===== config.mk =====
export PLATFORM = ihp-sg13g2
export DESIGN_NAME = alu_regfile_wb
export DESIGN_NICKNAME = d
export VERILOG_FILES = /design/src/rtl/alu_regfile_wb.sv
export SDC_FILE = /design/constraint.sdc
export NUM_CORES = 1
export LEC_CHECK = 0
export BUFFER_PORTS_ARGS = -buffer_cell sg13g2_buf_4
export CORE_UTILIZATION = 35
export CTS_BUF_LIST = sg13g2_buf_2 sg13g2_buf_4 sg13g2_buf_8
export CTS_CLUSTER_SIZE = 6
export DETAILED_ROUTE_END_ITERATION = 10
export SLEW_MARGIN = 20
export SYNTH_ARGS = -nofsm -noshare
export SYNTH_HDL_FRONTEND = slang
export SYNTH_SLANG_ARGS = --single-unit
export TNS_END_PERCENT = 100

===== constraint.sdc =====
create_clock -name clk -period 1.3 [get_ports clk]
set_input_delay 0.065 -clock clk [delete_from_list [all_inputs] [get_ports clk]]
set_output_delay 0.065 -clock clk [all_outputs]
set_load 0.01 [all_outputs]

===== src/rtl/alu_regfile_wb.sv =====
// alu_regfile_wb
//   Register file and writeback stage around the alu datapath. It holds NREGS x 8-bit
//   general registers and a 3-bit status register {N, Z, C}. The two read ports feed
//   the ALU operands, and SREG.C feeds the ALU carry-in. The writeback port commits
//   ALU results and updates the flags. A MULT result takes two cycles: the low byte
//   is written to MUL_LO, then the high byte to MUL_LO+1.
//
//   Ports
//     clk, rst                 clock; synchronous active-high reset
//     rd_addr/rr_addr          operand read addresses
//     data_rd/data_rr          combinational read data
//     ci                       current carry flag
//     wb_valid/wb_ready        writeback handshake
//     wb_opcode, wb_dest       ALU opcode of the result and its destination register
//     wb_data, wb_co/zo/no     ALU result and flag outputs
//     sreg                     {N, Z, C}
//     busy                     high while the MULT high byte is being written
//     illegal                  pulses for one cycle after an undefined opcode is accepted
//
//   Build option
//     ALU_RF_BYPASS_EN  : when defined, a register written this cycle is forwarded to
//                         the read ports, and a carry written this cycle is forwarded
//                         to ci. Without it, reads show the stored contents.
//
//   state | meaning
//   ------+-------------------------------------------------------
//   IDLE  | ready for a writeback request
//   WR_HI | writing the latched MULT high byte; requests are held off

module alu_regfile_wb #(
   parameter int NREGS  = 32,
   parameter int MUL_LO = 0
) (
   input  logic                       clk,
   input  logic                       rst,
   input  logic [$clog2(NREGS)-1:0]   rd_addr,
   input  logic [$clog2(NREGS)-1:0]   rr_addr,
   output logic [7:0]                 data_rd,
   output logic [7:0]                 data_rr,
   output logic                       ci,
   input  logic                       wb_valid,
   output logic                       wb_ready,
   input  logic [7:0]                 wb_opcode,
   input  logic [$clog2(NREGS)-1:0]   wb_dest,
   input  logic [15:0]                wb_data,
   input  logic                       wb_co,
   input  logic                       wb_zo,
   input  logic                       wb_no,
   output logic [2:0]                 sreg,
   output logic                       busy,
   output logic                       illegal
);

   localparam int AW = $clog2(NREGS);
   localparam logic [AW-1:0] MUL_LO_ADDR = AW'(MUL_LO);
   localparam logic [AW-1:0] MUL_HI_ADDR = AW'(MUL_LO + 1);

   typedef enum logic {IDLE, WR_HI} state_t;

   state_t        state;
   logic [7:0]    regs [NREGS];
   logic [2:0]    sreg_q;
   logic [7:0]    hi_q;
   logic          ill_q;

   logic [3:0]    op_hi;
   logic          is_shift, is_mult, is_logic, is_arith, is_legal;
   logic          accept;
   logic          we;
   logic [AW-1:0] waddr;
   logic [7:0]    wdata;
   logic          c_we, nz_we, n_new;
   logic          op_unused;

   // The low opcode bits only matter to the ALU itself.
   assign op_unused = ^wb_opcode[1:0];

   assign op_hi    = wb_opcode[7:4];
   assign is_shift = (op_hi == 4'b0000) && (wb_opcode[3:2] == 2'b00);
   assign is_mult  = (op_hi == 4'b0100);
   assign is_logic = (op_hi == 4'b1000) || (op_hi == 4'b1001) || (op_hi == 4'b1010);
   assign is_arith = (op_hi == 4'b1011) || (op_hi[3:2] == 2'b11);
   assign is_legal = is_shift || is_mult || is_logic || is_arith;

   assign wb_ready = !rst && (state == IDLE);
   assign accept   = wb_valid && wb_ready;
   assign busy     = (state == WR_HI);
   assign illegal  = ill_q;
   assign sreg     = sreg_q;

   // There is a single write port. WR_HI owns it, so no request can compete with the
   // high-byte write.
   always_comb begin
      we    = 1'b0;
      waddr = wb_dest;
      wdata = wb_data[7:0];
      if (!rst) begin
         if (state == WR_HI) begin
            we    = 1'b1;
            waddr = MUL_HI_ADDR;
            wdata = hi_q;
         end else if (accept && is_mult) begin
            we    = 1'b1;
            waddr = MUL_LO_ADDR;
         end else if (accept && is_legal) begin
            we    = 1'b1;
         end
      end
   end

   // MULT forces N to 0. Logic ops leave C untouched.
   assign c_we  = accept && (is_shift || is_arith || is_mult);
   assign nz_we = accept && is_legal;
   assign n_new = is_mult ? 1'b0 : wb_no;

`ifdef ALU_RF_BYPASS_EN
   assign data_rd = (we && (waddr == rd_addr)) ? wdata : regs[rd_addr];
   assign data_rr = (we && (waddr == rr_addr)) ? wdata : regs[rr_addr];
   assign ci      = c_we ? wb_co : sreg_q[0];
`else
   assign data_rd = regs[rd_addr];
   assign data_rr = regs[rr_addr];
   assign ci      = sreg_q[0];
`endif

   always_ff @(posedge clk) begin
      if (rst) begin
         for (int i = 0; i < NREGS; i++) regs[i] <= '0;
         sreg_q <= '0;
         hi_q   <= '0;
         ill_q  <= 1'b0;
         state  <= IDLE;
      end else begin
         if (we) regs[waddr] <= wdata;
         if (nz_we) begin
            sreg_q[2] <= n_new;
            sreg_q[1] <= wb_zo;
         end
         if (c_we) sreg_q[0] <= wb_co;
         ill_q <= accept && !is_legal;
         case (state)
            IDLE: begin
               if (accept && is_mult) begin
                  hi_q  <= wb_data[15:8];
                  state <= WR_HI;
               end
            end
            WR_HI:   state <= IDLE;
            default: state <= IDLE;
         endcase
      end
   end

endmodule


==> results.toml, run 1 <==
[status]
status = "finished with violations"
violations = "negative setup slack"

[yosys]
synthCells = 1399
synthTopCellsByArea = "dfrbpq_1 45%, mux4_1 17%, mux2_1 16%"
synth_ff_type = "dfrbpq_1"
yosysTopAreaCellShare_pct = 44.72
yosysSeqAreaShare_pct = 44.72
ys_warn_count = 1
yosysUniqueCellTypes = 33
avgSynthCellArea_um2 = 21.06
ys_ff_latch = 269
yosysTopAreaCell = "dfrbpq_1"
synth_most_common_cell = "dfrbpq_1"
synthTopCellsByCount = "269 x dfrbpq_1, 263 x nor2b_1, 257 x mux2_1, 129 x mux4_1, 83 x buf_1"
synth_area_um2 = 29470

[final_layout]
fin_util_pct = 43.99
nets = 1977
drive_above_1_share_pct = 20.27
area_delta_synth_final_pct = 24.14
diodes = 0

[power_and_ir_drop]
leakage_nw = 3158
p_total_mw = 18.61
power_density_nw_per_um2 = 508.8
ir_drop_mv = 12.31

[die]
dieArea_um2 = 105700
start_util_pct = 35.44
tap_cells = 0
num_rows = 76
die_h_um = 325.2
ios = 68
die_w_um = 325.2
core_um2 = 83150

[drt]
wl_metal3_um = 32010
drt-metal2-wl_um = 34660
vias = 12050
wire_per_inst_um = 35.46
wirelength_um = 68570
drc = 0
wl_metal4_um = 1820
antenna_left = 0
viasPerCell = 6.228
drtIter0Drc = 601
drtPass1Iterations = 5

[grt]
grtUsageTotal_pct = 8.371
grt_pass1_vias = 12890
global_route.overflow_total = 0
grt_max_degree = 9
grt_pass1_wl_um = 101000
antenna_found_initial = 0

[sta]
drv_fanout = 0
rsz0062_at_grt = "true"
finalCritPeriodShare_pct = 114.4
setup_viol = 15
slew_violations = 0
fmax_mhz = 672.3
hold-worst-slack_ns = 0.08419
final.min_clock_period_ns = 1.487
worstMarginPinSlew_ns = 0.3924
relSlewSlack_pct = 84.35
setup_ws_ns = -0.1874
skew_ns = 0.008690
finalHoldViolations = 0

[cts]
clk_path_buf_depth = 3
cts_tree = "done"
cts_sinks = 269
cts_made_buffers = 54
clk_latency_ns = 0.29
path_clk_slew_ns = 0.03
cts-root-buf = "buf_8"
htreeDepth = 3

[worst_setup_path]
cp_data_arrival_time_ns = 1.42
end_kind = "output port"
slowest_delay_ns = 0.21
required_ns = 1.24
crit_chain = "mux4_1 -> mux2_1 -> a221oi_1 -> nand4_1 -> buf_1 -> buf_4"
crit_slowest_cell = "dfrbpq_2"
r2r-end = "regs[11][2]$_SDFFCE_PN0P_"
worstSetupPathType = "reg2out"
crit_path_start_kind = "register"
cp_max_fo = 3
reg2reg_setup_slack_ns = 0.04
rr_worst_depth = 8
r2r_start = "busy$_SDFF_PP0_"

[worst_hold_path]
worstHoldStart = "rst"
min_path_type = "in2reg"
hold_path_end = "sreg[2]$_SDFFE_PP0P_"
min_path_cells = 3

[place]
gp_congestion = 0.5128
dp_hpwl_um = 52100
port_buffers = 65
post-place-ws_ns = -0.1202

[flow_run]
drv_cap = 0
[how the worst max path moves through the flow]
stage,to,from,cells past startpoint,slack [ns]
after floorplan,data_rr[4],rr_addr[2],6,0.13
after global placement,data_rr[2],rr_addr[2],8,-0.13
after detailed placement,data_rd[7],rd_addr[2],10,-0.12
after CTS,data_rr[4],regs[1][4]$_SDFFCE_PN0P_,6,-0.24
after global routing,data_rr[4],regs[1][4]$_SDFFCE_PN0P_,6,-0.26
final,data_rr[4],regs[5][4]$_SDFFCE_PN0P_,6,-0.19
[state kept, by name, summed over array words and instances (netlist names)]
| signal | flops |
|---|---|
| regs | 256 |
| busy | 1 |
| hi_q | 8 |
| illegal | 1 |
| sreg | 3 |
[layout make-up]
type	instances	area, um2
Fill cell	4781	46570
Multi-Input combinational cell	950	14930
Sequential cell	269	13330
Timing Repair Buffer	376	4959
Tie cell	269	1952
Clock buffer	57	1344
Inverter	12	67.13
Clock inverter	1	5.443
[metrics by stage]
stage / std cells / TNS [ns] / instance area, um2
final: 1934 / -0.9264 / 36580
after floorplan: 1667 / 0 / 31410
after CTS: 1932 / -1.610 / 36420
after global placement: 1846 / -0.7771 / 34330
after detailed placement: 1846 / -0.8478 / 34330
after global routing: 1934 / -4.507 / 36580
[worst max-delay path, delay by kind of cell (launching register included)]
family	cells	cell delay, ns
multiplexers	2	0.34
flip-flops	1	0.21
AO/OA/AOI/OAI	1	0.21
AND/OR/NAND/NOR	1	0.19
buffers and inverters	2	0.17
[what timing repair did]
item,in CTS,in global routing
hold endpoints to repair,19,0
pin swaps,22,8
cloned,0,0
endpoints found under the setup margin,90,252
resized for setup,90,46
setup buffers,11,2
hold buffers,19,0
[cell usage in the layout, fill, tap and decap left out, types with 14 or more instances in the layout]
cell           netlist  final
and2_1              15     14
nor4_2               0     14
mux2_1             257    257
dfrbpq_1           269    186
tiehi                1    269
nand2b_1            36     35
buf_1               83    138
nor2b_1            263    261
buf_8                2    127
or2_1               24     24
buf_2               65     59
dfrbpq_2             0     83
dlygate4sd3_1        0     19
nor2_1              23     21
o21ai_1             68     68
buf_4               17     85
nand2_1             40     36
mux4_1             129    129
nand3_1             17     17
nand4_1             24     24
[power breakdown]
part | switching (mW) | internal [mW]
sequential | 0.0214 | 11.3
combinational | 0.819 | 0.989
clock | 2.29 | 3.22
[per-layer routing]
metal	part of all wire, %	GRT usage, %
Metal4	2.7	0.3165
Metal5	0.13	0
Metal3	47	14.29
Metal2	51	19.34
[kinds of logic after synthesis]
| group | Yosys count | synth area share (%) |
|---|---|---|
| buffers and inverters | 179 | 5.271 |
| other | 1 | 0.02463 |
| AND/OR/NAND/NOR | 476 | 14.67 |
| multiplexers | 386 | 32.50 |
| flip-flops | 269 | 44.72 |
| AO/OA/AOI/OAI | 88 | 2.814 |
No activity file was read; power rests on OpenSTA's default activity.
==> run 2: changes to the inputs <==
Settings changed: BUFFER_PORTS_ARGS -buffer_cell sg13g2_buf_4 to unset, DONT_BUFFER_PORTS set to 1.
==> results.toml, run 2 (synthesized netlist as in run 1, its figures left out) <==
[final_layout]
fin_util_pct = 41.06
fillCellCount = 4923
nets = 1798
top_register = "regs"
layout.cells.most_common_list = "269 x tiehi, 262 x nor2b_1, 257 x mux2_1"
drive_above_1_share_pct = 14.76
regArea_um2 = 13280
area_delta_synth_final_pct = 15.86
multi_input_area_um2 = 14920
final-instance-count-excl-fill = 1755
diodes = 0
largest_reg_flops = 256
final_common_cell = "tiehi"

[die]
num_rows = 76
dieArea_um2 = 105700
core_um2 = 83150
die_w_um = 325.2
tap_cells = 0
start_util_pct = 35.44
ios = 68
die_h_um = 325.2

[drt]
antenna_left = 0
wirelength_um = 65000
wl_metal3_um = 30150
drtIter0Drc = 567
drc = 0
wire_per_inst_um = 37.04
wl_metal4_um = 1249
viasPerCell = 6.427
vias = 11280
drt-metal2-wl_um = 33560
drtPass1Iterations = 5

[worst_hold_path]
worstHoldStart = "rst"
hold_path_end = "regs[4][7]$_SDFFCE_PN0P_"
min_path_type = "in2reg"
min_path_cells = 2

[status]
violations = "negative hold slack, negative setup slack"
status = "finished with violations"

[worst_setup_path]
worstSetupPathType = "reg2out"
r2r_start = "busy$_SDFF_PP0_"
rr_worst_depth = 8
cp_data_arrival_time_ns = 1.41
reg2reg_setup_slack_ns = -0.02
r2r-end = "regs[25][5]$_SDFFCE_PN0P_"
required_ns = 1.24
crit_path_start_kind = "register"
cp_max_fo = 2
end_kind = "output port"

[cts]
cts_tree = "done"
cts-root-buf = "buf_8"
clk_latency_ns = 0.29
cts_sinks = 269
htreeDepth = 3
cts_made_buffers = 54
clk_path_buf_depth = 3
path_clk_slew_ns = 0.03

[sta]
skew_ns = 0.005846
setup_ws_ns = -0.1772
slew_violations = 0
hold-worst-slack_ns = -0.0008990
final.min_clock_period_ns = 1.477
finalCritPeriodShare_pct = 113.6
fmax_mhz = 677.0
setup_tns_ns = -0.5419
setup_viol = 16
drv_fanout = 0
worstMarginPinSlew_ns = 0.3944
finalHoldViolations = 1
rsz0062_at_grt = "true"
relSlewSlack_pct = 84.27

[flow_run]
drv_cap = 0

[power_and_ir_drop]
ir_drop_mv = 7.094
p_total_mw = 18.02
power_density_nw_per_um2 = 527.9
leakage_nw = 3263

[grt]
global_route.overflow_total = 0
grt_pass1_wl_um = 95000
grtUsageTotal_pct = 7.899
antenna_found_initial = 0
grt_pass1_vias = 12010
grt_max_degree = 254

[place]
gp_congestion = 0.5088
dp_hpwl_um = 43640
port_buffers = 0
dp.cells = 1662
-- run 2: cell count changes in the layout (fill, tap and decap cells not counted), sizes merged --
cell         before  now
buf             414  234
dlygate4sd3      19   20
-- run 2: how the worst max path moves through the flow --
stage,to,cells past startpoint,slack (ns),from
finish,data_rr[4],6,-0.18,regs[1][4]$_SDFFCE_PN0P_
global route,regs[26][6]$_SDFFCE_PN0P_,8,-0.46,rst
CTS,data_rr[4],6,-0.19,regs[1][4]$_SDFFCE_PN0P_
detailed placement,data_rr[7],7,-0.17,rr_addr[2]
global placement,data_rr[7],7,-0.14,rr_addr[2]
floorplan,data_rr[4],6,0.13,rr_addr[2]
-- run 2: final cells by class --
cell class / instances / area share [%]
Sequential cell: 269 / 38.89
Clock buffer: 57 / 3.938
Timing Repair Buffer: 197 / 7.552
Clock inverter: 1 / 0.01594
Inverter: 12 / 0.1966
Multi-Input combinational cell: 950 / 43.69
Tie cell: 269 / 5.718
-- run 2: metrics by stage --
| stage | area, um2 | setup slack [ns] |
|---|---|---|
| 5_1_grt | 34140 | -0.4608 |
| 4_1_cts | 33910 | -0.1936 |
| 3_3_place_gp | 31850 | -0.1373 |
| 3_5_place_dp | 31850 | -0.1706 |
| 2_1_floorplan | 31410 | 0.1294 |
| 6_report | 34140 | -0.1772 |
-- run 2: worst max-delay path, cell delays in order (launching register included) --
cell      delay [ns]
dfrbpq_2        0.21
mux4_1          0.19
mux2_1          0.13
a221oi_1        0.19
nand4_1         0.19
buf_4           0.13
buf_4           0.08
-- run 2: metal layers --
| metal | GRT usage, % | vias up | share of wire, % |
|---|---|---|---|
| Metal1 | - | 5752 | - |
| Metal2 | 18.53 | 5397 | 52 |
| Metal3 | 13.31 | 129 | 46 |
| Metal4 | 0.2244 | 2 | 1.9 |
| Metal5 | 0 | - | 0.066 |
-- run 2: repair_timing --
action | 4_1_cts | 5_1_grt
hold endpoints to repair | 19 | 0
setup endpoints to repair | 45 | 286
hold buffers | 20 | 0
gates resized for setup | 71 | 51
setup buffers | 15 | 5
pin swaps | 18 | 31
gates cloned | 0 | 0
-- run 2: power breakdown --
group          internal (mW)  switching [mW]
Sequential              11.3          0.0214
Combinational          0.713           0.487
Clock                   3.22            2.31
Total                   15.2            2.82
==> run 3: changes to the inputs <==
Settings changed: CTS_BUF_LIST sg13g2_buf_2 sg13g2_buf_4 sg13g2_buf_8 to sg13g2_buf_8 sg13g2_buf_16.
==> results.toml, run 3 (synthesized netlist as in run 1, its figures left out) <==
[status]
status = "finished with violations"
violations = "negative setup slack"

[sta]
finalHoldViolations = 0
setup_tns_ns = -0.2919
setup_ws_ns = -0.1561
hold-worst-slack_ns = 0.02236
rsz0062_at_grt = "true"
skew_ns = 0.004547
final.min_clock_period_ns = 1.456
setup_viol = 5
finalCritPeriodShare_pct = 112.0
fmax_mhz = 686.8
drv_fanout = 0
relSlewSlack_pct = 85.25
slew_violations = 0
worstMarginPinSlew_ns = 0.3699

[place]
post-place-ws_ns = -0.1706
port_buffers = 0
gp_congestion = 0.5088
place_area_um2 = 31850
dp_hpwl_um = 43640

[drt]
wirelength_um = 65600
wire_per_inst_um = 37.21
drtPass1Iterations = 5
antenna_left = 0
viasPerCell = 6.431
drtIter0Drc = 636
drc = 0
vias = 11340

[worst_setup_path]
cp_data_arrival_time_ns = 1.39
slowest_delay_ns = 0.21
end_kind = "output port"
cp_max_fo = 2
worstSetupPathType = "reg2out"
required_ns = 1.24
crit_path_start_kind = "register"
crit_chain = "mux4_1 -> mux2_1 -> a221oi_1 -> nand4_1 -> buf_4 -> buf_4"
crit_top_cell = "buf_4"
crit_slowest_cell = "dfrbpq_2"

[cts]
cts_made_buffers = 54
clk_latency_ns = 0.27
clk_path_buf_depth = 3
path_clk_slew_ns = 0.02
cts_sinks = 269
htreeDepth = 3
cts_tree = "done"
cts-root-buf = "buf_16"

[final_layout]
largest_reg_flops = 256
final_common_cell = "tiehi"
diodes = 0
drive_above_1_share_pct = 15.26
nets = 1806
top_register = "regs"
layout.cells.most_common_list = "269 x tiehi, 261 x nor2b_1, 257 x mux2_1"
final_cell_area_um2 = 35450
area_delta_synth_final_pct = 20.30

[grt]
grt_max_degree = 254
grtUsageTotal_pct = 7.959
antenna_found_initial = 0
global_route.overflow_total = 0
grt_pass1_vias = 11960
grt_pass1_wl_um = 95540

[die]
start_util_pct = 35.44
tap_cells = 0
die_h_um = 325.2
die_w_um = 325.2
core_um2 = 83150
num_rows = 76
dieArea_um2 = 105700
ios = 68

[worst_hold_path]
min_path_type = "in2reg"

[power_and_ir_drop]
ir_drop_mv = 9.416
leakage_nw = 3229
power_density_nw_per_um2 = 613.5

[flow_run]
drv_cap = 0
## run 3: changes by cell type in the layout (fill, tap and decap cells not counted), sizes merged
cell	before	now
buf	234	242
## run 3: where the power goes
part           total, mW  switching, mW  internal [mW]
sequential          11.3         0.0216           11.3
clock               9.23           2.86           6.36
combinational       1.21          0.487          0.718
total               21.7           3.37           18.4
## run 3: critical path, delay by kind of cell, from the launching register on
family / cells / cell delay (ns)
AOI/OAI and AO/OA: 1 / 0.19
buffers and inverters: 2 / 0.22
DFF: 1 / 0.21
muxes: 2 / 0.32
and+or+nand+nor: 1 / 0.20
## run 3: routing by layer
layer | vias up | GRT usage (%) | routed length [um]
Metal3 | 160 | 13.23 | 30280
Metal1 | 5761 | - | -
Metal2 | 5415 | 19.13 | 34070
Metal4 | 2 | 0.01603 | 1237
Metal5 | - | 0 | 1
## run 3: area by class of cell
| class | count | area [um2] |
|---|---|---|
| clock buffer | 57 | 2586 |
| clock inverter | 1 | 5.443 |
| fill | 4791 | 47700 |
| inverter | 12 | 67.13 |
| multi-input combinational | 950 | 14910 |
| sequential | 269 | 13290 |
| tie | 269 | 1952 |
| timing repair buffer | 205 | 2631 |
## run 3: timing repair
item,4_1_cts,5_1_grt
pin swaps,17,27
endpoints found under the setup margin,41,226
hold buffers,20,0
setup buffers,7,20
hold endpoints to repair,19,0
resized for setup,73,57
## run 3: final timing paths
path                               endpoint  slack, ns  depth (start not counted)                      from
setup / recovery                 data_rr[4]      -0.16                          6  regs[1][4]$_SDFFCE_PN0P_
setup reg to reg  regs[26][6]$_SDFFCE_PN0P_       0.01                          8           busy$_SDFF_PP0_
hold reg to reg        hi_q[4]$_SDFFE_PP0P_       0.30                          2      hi_q[4]$_SDFFE_PP0P_
hold / removal     regs[4][7]$_SDFFCE_PN0P_       0.02                          2                       rst
## run 3: through the flow
step | power (mW) | instances | util, %
2_1_floorplan | 12.39 | 1667 | -
3_3_place_gp | 12.49 | 1662 | 38.30
3_5_place_dp | 12.50 | 1662 | 38.30
4_1_cts | 21.75 | 1744 | 42.21
5_1_grt | 22.18 | 1763 | 42.63
6_report | 21.75 | 1763 | 42.63
